===== config.mk =====
export PLATFORM = asap7
export DESIGN_NAME = decoder_xpt_sequencer
export DESIGN_NICKNAME = d
export VERILOG_FILES = /design/src/rtl/decoder_xpt_sequencer.sv
export SDC_FILE = /design/constraint.sdc
export NUM_CORES = 1
export LEC_CHECK = 0
export BUFFER_PORTS_ARGS = -buffer_cell BUFx2_ASAP7_75t_R
export CORE_MARGIN = 2.5
export CORE_UTILIZATION = 40
export CORNER = TC
export CTS_CLUSTER_SIZE = 24
export DETAILED_ROUTE_END_ITERATION = 8
export PLACE_DENSITY = 0.6
export SYNTH_ARGS = -nofsm -noshare
export SYNTH_HDL_FRONTEND = slang
export SYNTH_SLANG_ARGS = --single-unit

===== constraint.sdc =====
# times in ps, capacitances in fF
create_clock -name clk -period 360 [get_ports clk]
set_input_delay 36 -clock clk [delete_from_list [all_inputs] [get_ports clk]]
set_output_delay 36 -clock clk [all_outputs]
set_load 2 [all_outputs]

===== src/rtl/decoder_xpt_sequencer.sv =====
// Clocked opcode/phase sequencer: owns the instruction register and phase counter,
// drives memory cycles (M1, operand read, indirect read/write) and issues execute strobes.
module decoder_xpt_sequencer #(
    parameter int OP_WIDTH   = 8,
    parameter int XPT_WIDTH  = 4,
    parameter int WAIT_LIMIT = 15
) (
    input  logic                 clk,
    input  logic                 reset,
    input  logic                 enable,
    input  logic                 mem_ready,
    input  logic [OP_WIDTH-1:0]  mem_data,
    output logic                 mem_req,
    output logic                 mem_we,
    output logic [1:0]           cm,
    output logic [1:0]           addr_sel,
    output logic                 pc_inc,
    output logic [OP_WIDTH-1:0]  itable,
    output logic [XPT_WIDTH-1:0] xpt,
    output logic [OP_WIDTH-1:0]  op_lo,
    output logic [OP_WIDTH-1:0]  op_hi,
    output logic [OP_WIDTH-1:0]  data_reg,
    output logic                 write_a,
    output logic                 write_l,
    output logic                 write_h,
    output logic                 write_pc_low,
    output logic                 write_pc_high,
    output logic                 invert_in,
    output logic                 op_done,
    output logic                 illegal,
    output logic                 bus_error
);

    localparam int WCW = (WAIT_LIMIT > 0) ? $clog2(WAIT_LIMIT + 1) : 1;

    typedef enum logic [2:0] {S_IDLE, S_M1, S_RD, S_WR, S_EXEC} state_t;

    state_t                state, state_nxt, seq_next;
    logic [OP_WIDTH-1:0]   itable_nxt, op_lo_nxt, op_hi_nxt, data_reg_nxt, cur_op;
    logic [XPT_WIDTH-1:0]  xpt_nxt, xpt_inc;
    logic [WCW-1:0]        wait_cnt, wait_nxt;
    logic [5:0]            strobe_q, strobe_nxt;
    logic                  done_nxt, illegal_nxt;
    logic                  indirect_rd, timeout;

    function automatic logic is_legal(input logic [OP_WIDTH-1:0] op);
        return op[OP_WIDTH-1:3] == '0;
    endfunction

    // Phase to run after n memory cycles (M1 included) have completed for opcode op.
    function automatic state_t next_phase(input logic [OP_WIDTH-1:0] op,
                                          input logic [XPT_WIDTH-1:0] n);
        state_t s;
        s = S_EXEC;
        if (is_legal(op)) begin
            case (op[2:0])
                3'd1:       if (n == XPT_WIDTH'(1)) s = S_RD;
                3'd2, 3'd6: if (n <= XPT_WIDTH'(2)) s = S_RD;
                3'd3: begin
                    if (n <= XPT_WIDTH'(2))      s = S_RD;
                    else if (n == XPT_WIDTH'(3)) s = S_WR;
                end
                3'd4:       if (n <= XPT_WIDTH'(3)) s = S_RD;
                3'd7:       if (n == XPT_WIDTH'(1)) s = S_WR;
                default:    ;
            endcase
        end
        return s;
    endfunction

    // Strobe order: {write_a, write_l, write_h, write_pc_low, write_pc_high, invert_in}
    function automatic logic [5:0] exec_strobes(input logic [OP_WIDTH-1:0] op);
        logic [5:0] s;
        s = '0;
        if (is_legal(op)) begin
            case (op[2:0])
                3'd1, 3'd4: s = 6'b100000;
                3'd2:       s = 6'b011000;
                3'd5:       s = 6'b100001;
                3'd6:       s = 6'b000110;
                default:    s = '0;
            endcase
        end
        return s;
    endfunction

    assign mem_req     = (state == S_M1) || (state == S_RD) || (state == S_WR);
    assign mem_we      = (state == S_WR);
    assign indirect_rd = (state == S_RD) && (itable == OP_WIDTH'(4)) && (xpt == XPT_WIDTH'(3));
    assign timeout     = (WAIT_LIMIT != 0) && mem_req && !mem_ready
                         && (wait_cnt == WCW'(WAIT_LIMIT - 1));
    assign pc_inc      = mem_req && mem_ready && ((state == S_M1) || ((state == S_RD) && !indirect_rd));
    assign bus_error   = timeout;
    assign cur_op      = (state == S_M1) ? mem_data : itable;
    assign xpt_inc     = xpt + XPT_WIDTH'(1);
    assign seq_next    = next_phase(cur_op, xpt_inc);

    assign {write_a, write_l, write_h, write_pc_low, write_pc_high, invert_in} = strobe_q;

    always_comb begin
        cm       = 2'b00;
        addr_sel = 2'd0;
        case (state)
            S_M1: cm = 2'b01;
            S_RD: begin
                cm       = 2'b10;
                addr_sel = indirect_rd ? 2'd1 : 2'd0;
            end
            S_WR: begin
                cm       = 2'b11;
                addr_sel = (itable == OP_WIDTH'(7)) ? 2'd2 : 2'd1;
            end
            default: ;
        endcase
    end

    always_comb begin
        state_nxt    = state;
        itable_nxt   = itable;
        xpt_nxt      = xpt;
        op_lo_nxt    = op_lo;
        op_hi_nxt    = op_hi;
        data_reg_nxt = data_reg;
        wait_nxt     = wait_cnt;
        strobe_nxt   = '0;
        done_nxt     = 1'b0;
        illegal_nxt  = 1'b0;
        case (state)
            S_IDLE: if (enable) state_nxt = S_M1;
            S_M1, S_RD, S_WR: begin
                if (mem_ready) begin
                    wait_nxt  = '0;
                    xpt_nxt   = xpt_inc;
                    state_nxt = seq_next;
                    if (state == S_M1)                                itable_nxt   = mem_data;
                    else if (indirect_rd)                             data_reg_nxt = mem_data;
                    else if (state == S_RD && xpt == XPT_WIDTH'(1))   op_lo_nxt    = mem_data;
                    else if (state == S_RD)                           op_hi_nxt    = mem_data;
                    // Execute outputs are registered on entry so they cover exactly the EXEC cycle.
                    if (seq_next == S_EXEC) begin
                        strobe_nxt  = exec_strobes(cur_op);
                        done_nxt    = 1'b1;
                        illegal_nxt = !is_legal(cur_op);
                    end
                end else if (timeout) begin
                    wait_nxt  = '0;
                    xpt_nxt   = '0;
                    state_nxt = S_M1;
                end else if (WAIT_LIMIT != 0) begin
                    wait_nxt = wait_cnt + WCW'(1);
                end
            end
            S_EXEC: begin
                xpt_nxt   = '0;
                state_nxt = enable ? S_M1 : S_IDLE;
            end
            default: state_nxt = S_IDLE;
        endcase
    end

    always_ff @(posedge clk or posedge reset) begin
        if (reset) begin
            state    <= S_IDLE;
            itable   <= '0;
            xpt      <= '0;
            op_lo    <= '0;
            op_hi    <= '0;
            data_reg <= '0;
            wait_cnt <= '0;
            strobe_q <= '0;
            op_done  <= 1'b0;
            illegal  <= 1'b0;
        end else begin
            state    <= state_nxt;
            itable   <= itable_nxt;
            xpt      <= xpt_nxt;
            op_lo    <= op_lo_nxt;
            op_hi    <= op_hi_nxt;
            data_reg <= data_reg_nxt;
            wait_cnt <= wait_nxt;
            strobe_q <= strobe_nxt;
            op_done  <= done_nxt;
            illegal  <= illegal_nxt;
        end
    end

endmodule


# == After elaboration in Yosys (flattened, before gate mapping) ==
# Cells that the tools add are included.
# op_classes
n_addsub,2
n_reduce_logical,26
n_lt_le_gt_ge,2
mux,34
n_eq_ne,21
bitwise_logic,3
# ops
operator,count
2-to-1 mux 3 bit,10
2-to-1 mux 6 bit,4
case mux 6 bit (4 select lines),1
"equality test 3 bit, second input constant",6
"equality test 8 x 3 -> 1 bit, second input constant",2
2-to-1 mux 4 bit,4
case mux 3 bit (5 select lines),1
"equality test 3 x 2 -> 1 bit, second input constant",4
case mux 3 bit (3 select lines),1
"adder 4 x 1 -> 4 bit, second input constant",2
"equality test 4 x 1 -> 1 bit, second input constant",2
"equality test 4 x 2 -> 1 bit, second input constant",2
"<= comparator 4 x 2 -> 1 bit, second input constant",2
logical AND 1 bit,8
2-to-1 mux 1 bit,8
2-to-1 mux 8 bit,1
case mux 4 bit (2 select lines),1
"equality test 3 x 1 -> 1 bit, second input constant",2
case mux 2 bit (3 select lines),1
AND reduction 2 bit,3
AND reduction 6 bit,1
zero test 5 bit,1
AND reduction 5 bit,1
"equality test 4 bit, second input constant",1
12 further kinds,19
# totals
input_bits,12
word_cells,98
out_inout_bits,52
reg_bits,51

# == Logic depth before layout (Yosys ltp) ==
# Gate-level depths: netlist (run 1).
# logic_depth
word_depth,10
ltp_mapped,9
depth_no_buf,7

# == Worst setup path before layout (run 1) ==
# OpenSTA, ideal clock, no wires.
# synth_timing
path_type,register -> register
startpoint,register state[1]
endpoint,register op_lo[0]
setup_ps,18.8
path_stages_with_launch,9
setup_slack_ps,53.6
t_arrival_ps,287.6
required_time_ps,341.2
n_path_buf,2
synth_period_minus_slack_ps,306.4
cell_sequence,DFFASRHQNx1 > INVx2 > AND3x1 > NAND2x1 > OR5x1 > BUFx2 > BUFx3 > NAND2x1 > OA21x2
# synth_via
elab_chain_cells,5
elab_cells_between_ends,10
classes_between,3 x eq/ne; 2 x bitwise; 5 x reduce/logical
# synth_lines
element,line_no,rtl
from (decl),38,"state_t state, state_nxt, seq_next;"
from (signal assigned),174,state <= state_nxt;
equality test 3 x 2 -> 1 bit,"89, 128, 137",
logical AND 1 bit (2 in a row),89,assign indirect_rd = (state == S_RD) && (itable == OP_WIDTH'(4)) && (xpt == XPT_WIDTH'(3));
NOT 1 bit (no source line),-,
AND reduction 5 bit (no source line) *,-,
to (signal assigned),177,op_lo <= op_lo_nxt;
to (decl),20,"output logic [OP_WIDTH-1:0] op_lo,"
# Every way passes the cells marked *; elsewhere a longest branch is shown, timed or not.
# A chain may end at the register's enable or synchronous reset.

# == Worst setup path after layout (run 1) ==
# layout_timing
startpoint,register xpt[1]
endpoint,output port pc_inc
# layout_via
elab_chain_cells,6
# layout_lines
element,line_no,rtl
from (decl),19,"output logic [XPT_WIDTH-1:0] xpt,"
from (signal assigned),176,xpt <= xpt_nxt;
equality test 4 x 2 -> 1 bit,89,
logical AND 1 bit,89,
zero test 1 bit,92,assign pc_inc = mem_req && mem_ready && ((state == S_M1) || ((state == S_RD) && !indirect_rd));
logical AND 1 bit,92,
logical OR 1 bit,92,
logical AND 1 bit,92,
to (decl),17,"output logic pc_inc,"
# No other way between the ends.

==> results of run 1 <==
==> report_power, final <==
| part | leakage (nW) | total [mW] | switching (mW) | internal [mW] |
|---|---|---|---|---|
| Clock | 0.614 | 0.0729 | 0.0529 | 0.0200 |
| Sequential | 9.02 | 0.211 | 0.0332 | 0.178 |
| Combinational | 30.6 | 0.364 | 0.192 | 0.172 |
| Total | 40.2 | 0.648 | 0.278 | 0.370 |
==> area by class of cell <==
cell class	count	area [um^2]	share of cell area, %
Inverter	58	2.70	5.28
Clock inverter	2	0.175	0.342
Sequential cell	49	18.6	36.3
Timing Repair Buffer	90	6.91	13.5
Clock buffer	6	0.437	0.856
Tap cell	72	2.10	4.11
Multi-Input combinational cell	175	18.1	35.4
Tie cell	49	2.14	4.19
==> cells in the final DEF (no fill, tap or decap), types with 2 or more instances in the layout <==
cell,n
OA21x2,37
OR2x2,2
INVx2,4
AO32x1,3
TIEHIx1,49
AOI21x1,5
AND3x1,14
OR3x1,7
BUFx3,19
NAND2x1,36
BUFx2,76
OR4x1,4
OAI21x1,5
AO31x2,3
AND5x1,3
OA211x2,2
DFFASRHQNx1,49
OR5x1,4
OAI22x1,2
XOR2x2,2
AND4x1,8
AO21x1,13
INVx1,53
NOR3x1,2
AND2x2,6
XNOR2x2,2
NOR2x1,9
==> worst paths after layout <==
check	start	end	slack, ps	depth (start not counted)
max in group asynchronous	reset	wait_cnt[3]	291	2
max	xpt[1]	pc_inc	8	7
min in group asynchronous	reset	op_hi[2]	19	2
max reg2reg	state[1]	strobe_q[4]	23	7
min	mem_data[4]	op_hi[4]	13	3
min reg2reg	wait_cnt[3]	wait_cnt[3]	53	1
==> worst max-delay path: cells and delay by family, from the launching register on <==
family	cells	cell delay (ps)
and+or+nand+nor	5	154
AOI/OAI and AO/OA	1	11
DFF	1	72
buffers and inverters	1	20
==> cell families (layout without fill, tap and decap cells) <==
family / Yosys count / count (layout) / synth area share [%]
AOI/OAI and AO/OA: 73 / 73 / 19.9
xor gates and xnor gates: 4 / 4 / 1.56
buffers and inverters: 75 / 156 / 10.7
DFF: 49 / 49 / 45.3
other: 1 / 49 / 0.107
and+or+nand+nor: 98 / 98 / 22.4
==> per-layer routing <==
layer  up-vias  part of all wire, %  wire length [um]  global-route usage (%)
M2        1689                   37               352                    10.6
M6           0                    0                 0                       0
M3         139                   49               473                    10.2
M7           -                    0                 0                       0
M4          43                  9.6                92                    2.23
M1        1192                    -                 -                       -
M5           0                  4.1                39                    1.49
==> through the flow <==
step	hold slack, ps	power, mW
floorplan	46.7	0.499
global placement	56.6	0.565
detailed placement	56.7	0.567
CTS	11.0	0.643
global route	8.12	0.677
finish	12.7	0.648
==> cell usage after synthesis, types with 3 or more instances <==
cell type and n:
AND2x2 6, AND3x1 14, AND4x1 9, AND5x1 3
AO21x1 13, AO31x2 3, AO32x1 3, AOI21x1 5
BUFx2 8, BUFx3 3, BUFx4f 4, DFFASRHQNx1 49
INVx1 54, INVx2 3, NAND2x1 37, NOR2x1 9
OA21x2 37, OAI21x1 5, OR3x1 7, OR4x1 4
OR5x1 4
==> repair_timing <==
| item | CTS | global route |
|---|---|---|
| hold endpoints to repair | 28 | 0 |
| setup buffers | 1 | 5 |
| setup endpoints to repair | 3 | 3 |
| hold buffers | 8 | 0 |
| gates resized for setup | 2 | 1 |
| pin swaps | 1 | 3 |
==> impl_results.md, run 1 <==
- RSZ-0062 raised after global routing: yes
- Final core area utilization: 52.4%
- Critical path's slowest cell: DFFASRHQNx1
- HP Class: in2reg
- Area share of the largest cell type after synthesis: 45.3%
- TritonCTS clock tree: built
- Routability Congestion: 0.561
- Maximum vdd ir drop: 3760 uV
- Layout area overhead: 24.6%
- Cts bufs inserted: 5
- Number of clock sinks seen by CTS: 49
- Crit Path Category: reg2out
- HPWL after DPL: 739 um
- Sequential element share of the synthesized area: 45.3%
- Overall routing resource usage: 5.04%
- Area of the mapped netlist: 41.0 um^2
- Vias per cell: 6.11
- Ratio of cells with drive above 1 in the final layout: 37.5%
- Outcome: complete, no violations
- Total Die Area: 229 um^2
- Final worst setup slack: 8.48 ps
- Antenna cells: 0
- Standard-cell rows: 36
- Cell accounting for the most synthesized area: DFFASRHQNx1
- CP Cell Sequence: NOR2x1 -> AND5x1 -> AND4x2 -> OR3x1 -> OAI21x1 -> AND3x1 -> BUFx3
- Arrival time at the worst endpoint: 316 ps
- Distinct cell type count after synthesis: 35
- Initial DRT Pass Iterations: 3
- Slew margin rel.: 32.4%
- Critical path capture point type: output pin
- Setup_tns: 0 ps
- Total wirelength of the detailed-routed design: 957 um
- Startpoint kind of the worst setup timing path: flop
- Worst Max-Slew Pin Slew: 216 ps
- Syn. warnings: 1
- Wire length of the first global-routing pass: 1490 um
- Starting utilization of the core area: 42.0%
- Via count: 3063
- Final net count: 440
- Minimum clock period after layout: 352 ps
- Pre-CTS setup slack: 39.1 ps
- Post-synthesis average cell area: 0.137 um^2
- Clock root buffer: BUFx2
- Drt wl/cell: 1.91 um
- Placed inst area: 49.3 um^2
- Maximum number of pins on one net before global-route repair: 50
- Number of placed cells counting well taps: 479
- GR Overflow Total: 0
- Number of setup violations in the final report: 0
- Post-route DRC: 0
- Die width: 15.1 um
- Count of routing violations after the opening detailed-route iteration: 58
- MaxCap Viol Count: 0
- Clock latency on the worst-skew pair: 59 ps
- Final worst path period share: 97.6%
- Number of routed nets with antenna violations: 0
- PortBufs: 63
- Maximum clock frequency: 2840 MHz
- Synthesized instance count: 300
- Clock skew after layout: 6.63 ps
- Final number of hold-violating endpoints: 0
- FF+latch count, synth: 49
- Number of levels the H-tree was split into: 2
- CTS max path bufs: 2
- Largest driver fanout on the critical path: 4
- Fin. max-slew vios: 0
- Die height: 15.1 um
- Final standard cell count with taps included and fillers excluded: 501
- Vias in the first global route: 2861
- FFs w/ async S/R, synth: 100%
- Static leakage power: 40.2 nW
- Fillcell total: 608
- Synth Flop Type: DFFASRHQNx1
- Max stage delay on crit path: 72 ps
- CORE AREA: 97.6 um^2
- Post-route design area: 51.1 um^2
- Pwr dens: 12700 nW/um^2
- Cells taking the most area after synthesis: DFFASRHQNx1 45%, OA21x2 9.2%, NAND2x1 7.9%
- Clock slew seen by the registers of the worst setup and hold paths: 47 ps
- Top-level port count: 64
- Endpoint required time on the critical path: 324 ps
(Power assumes the default switching activity.)
==> inputs of run 2 (changes only) <==
CORE_ASPECT_RATIO = 0.75   (was default)
==> run 2 against run 1 <==
Compared with the run above:
- non-clock buffer count shrank 15
- final cell count shrank 5.2%
- via count decreased by 1.2%
- setup slack better by 4.5 ps
==> impl_results.md, run 2 (synthesis gave the netlist of run 1 again) <==
- Outcome: complete, no violations
- Maximum vdd ir drop: 3530 uV
- Starting utilization of the core area: 42.2%
- PortBufs: 63
- Setup_tns: 0 ps
- Ratio of cells with drive above 1 in the final layout: 35.1%
- Sum of M4 wire segment lengths after detailed routing: 104 um
- Maximum clock frequency: 2880 MHz
- Count of routing violations after the opening detailed-route iteration: 94
- Initial DRT Pass Iterations: 4
- Pwr dens: 13000 nW/um^2
- Capture instance of the worst register-to-register path: op_lo[7]
- Worst Hold Depth: 2
- Minimum clock period after layout: 347 ps
- Fillcell total: 560
- Wire length of the first global-routing pass: 1500 um
- RSZ-0062 raised after global routing: no
- Share of power burned in the clock network: 13.8%
- Final worst path period share: 96.4%
- Maximum number of pins on one net before global-route repair: 50
- Vias in the first global route: 2786
- Switching Fraction: 42.7%
- HPWL after DPL: 763 um
- Layout area overhead: 21.1%
- Logic gate share of total power: 51.9%
- Number of buffer and inverter stages on the critical path: 3
- Reported net switching power: 0.275 mW
- Most common cell after layout, fill and taps aside: BUFx2
- Arrival time at the worst endpoint: 311 ps
- Clock skew after layout: 3.96 ps
- Slew margin rel.: 31.3%
- Die height: 13.8 um
- Number of levels the H-tree was split into: 2
- Overall routing resource usage: 5.05%
- Total wirelength of the detailed-routed design: 973 um
- Register-to-Register Setup Slack: 32 ps
- TritonCTS clock tree: built
- Internal Pwr Total: 0.370 mW
- Startpoint kind of the worst setup timing path: flop
- Post-route DRC: 0
- HP Class: in2reg
- Final net count: 425
- M3 wirelength from detailed routing: 424 um
- Number of clock sinks seen by CTS: 49
- Number of routed nets with antenna violations: 0
- Static leakage power: 38.8 nW
- Critical path capture point type: output pin
- Total Die Area: 230 um^2
- Cts bufs inserted: 5
- Commonest non-fill, non-tap cells in the layout: 65 x BUFx2, 53 x INVx1, 49 x DFFASRHQNx1, 49 x TIEHIx1, 37 x OA21x2
- Dominant delay contributor by cell family on the critical path: simple AND/OR/NAND/NOR gates
- Launch point of the critical path: itable[5]
- GR Overflow Total: 0
- Worst Max-Slew Pin Slew: 220 ps
- Final number of hold-violating endpoints: 0
- Register share of total power: 34.3%
- Fin. max-slew vios: 0
- Vias per cell: 6.37
- Number of setup violations in the final report: 0
- CP Cell Sequence: AND4x1 -> INVx1 -> OR5x1 -> OR4x1 -> INVx1 -> BUFx2
- CTS max path bufs: 2
- Final standard cell count with taps included and fillers excluded: 475
- Critical path's slowest cell: DFFASRHQNx1
- Largest driver fanout on the critical path: 4
- Capture endpoint of the worst hold path: itable[3]
- Number of placed cells counting well taps: 464
- Final worst setup slack: 13.0 ps
- Clock slew seen by the registers of the worst setup and hold paths: 28 ps
- Drt wl/cell: 2.05 um
- CORE AREA: 97.2 um^2
- Die width: 16.7 um
- Max stage delay on crit path: 78 ps
- Top-level port count: 64
- Via count: 3027
- Pre-CTS setup slack: 34.7 ps
- Crit Path Category: reg2out
- MaxCap Viol Count: 0
- Standard-cell rows: 31
- Depth of the worst register-to-register path: 7
- Clock root buffer: BUFx4
- Endpoint required time on the critical path: 324 ps
- Routability Congestion: 0.556
- Worst Hold Launch: mem_data[3]
- Startpoint of the worst-slack reg-to-reg timing path: state[2]
- DRT M2 WL: 402 um
- Clock latency on the worst-skew pair: 59 ps
- Crit path top cell by count: INVx1
- Antenna cells: 0
==> run 2: changes by cell type in the layout (fill, tap and decap cells not counted), sizes merged <==
cell,delta
BUF,-15
INV,-1
==> run 2: worst max-delay path by stage <==
stage	slack, ps	endpoint	cells after the start
after floorplan	54	op_lo[0]	8
after CTS	6	pc_inc	7
after global placement	37	strobe_q[2]	6
after global routing	1	addr_sel[1]	6
after detailed placement	35	strobe_q[4]	6
final	13	addr_sel[1]	6
==> run 2: through the flow <==
| stage | utilization [%] | instance area [um^2] | hold slack, ps | power (mW) |
|---|---|---|---|---|
| after floorplan | - | 43.1 | 46.7 | 0.499 |
| after global placement | 49.9 | 48.5 | 55.9 | 0.555 |
| after detailed placement | 49.9 | 48.5 | 57.1 | 0.557 |
| after CTS | 50.8 | 49.4 | 1.12 | 0.647 |
| after global routing | 51.1 | 49.7 | 1.33 | 0.674 |
| final | 51.1 | 49.7 | 2.21 | 0.645 |
==> run 2: power groups by stage <==
stage                     registers, mW  logic, mW  clock network [mW]
after CTS                         0.221      0.335              0.0910
after detailed placement          0.227      0.330                   0
after floorplan                   0.215      0.284                   0
final                             0.222      0.335              0.0891
after global placement            0.227      0.328                   0
after global routing              0.225      0.354              0.0953
==> run 2: per-layer routing <==
layer	vias up	part of all wire (%)	global-route usage, %
M7	-	0	0
M6	0	0	0
M5	0	4.3	1.50
M4	39	11	2.72
M3	159	44	8.90
M2	1668	41	11.7
M1	1161	-	-
==> run 2: final cells by class <==
cell class	count	area (um^2)	area share, %
flip-flops and latches	49	18.6	37.4
multi-input cells	175	18.1	36.4
repair buffers	75	5.61	11.3
inverters	58	2.70	5.43
tie cells	49	2.14	4.31
well taps	62	1.81	3.64
clock buffers	6	0.714	1.44
clock inverters	1	0.0729	0.147
==> run 2: what timing repair did <==
action / 4_1_cts / 5_1_grt
endpoints found under the hold margin: 0 / 6
setup buffers: 1 / 1
pin swaps: 0 / 2
hold buffers: 0 / 2
gates cloned: 0 / 0
endpoints found under the setup margin: 1 / 2
gates resized for setup: 0 / 2
==> run 2: worst register-to-register path, delay by kind of cell (launching register included) <==
| kind | cells | stage delay, ps |
|---|---|---|
| compound gates | 1 | 23 |
| simple gates | 4 | 124 |
| flops | 1 | 90 |
| buf+inv | 2 | 75 |
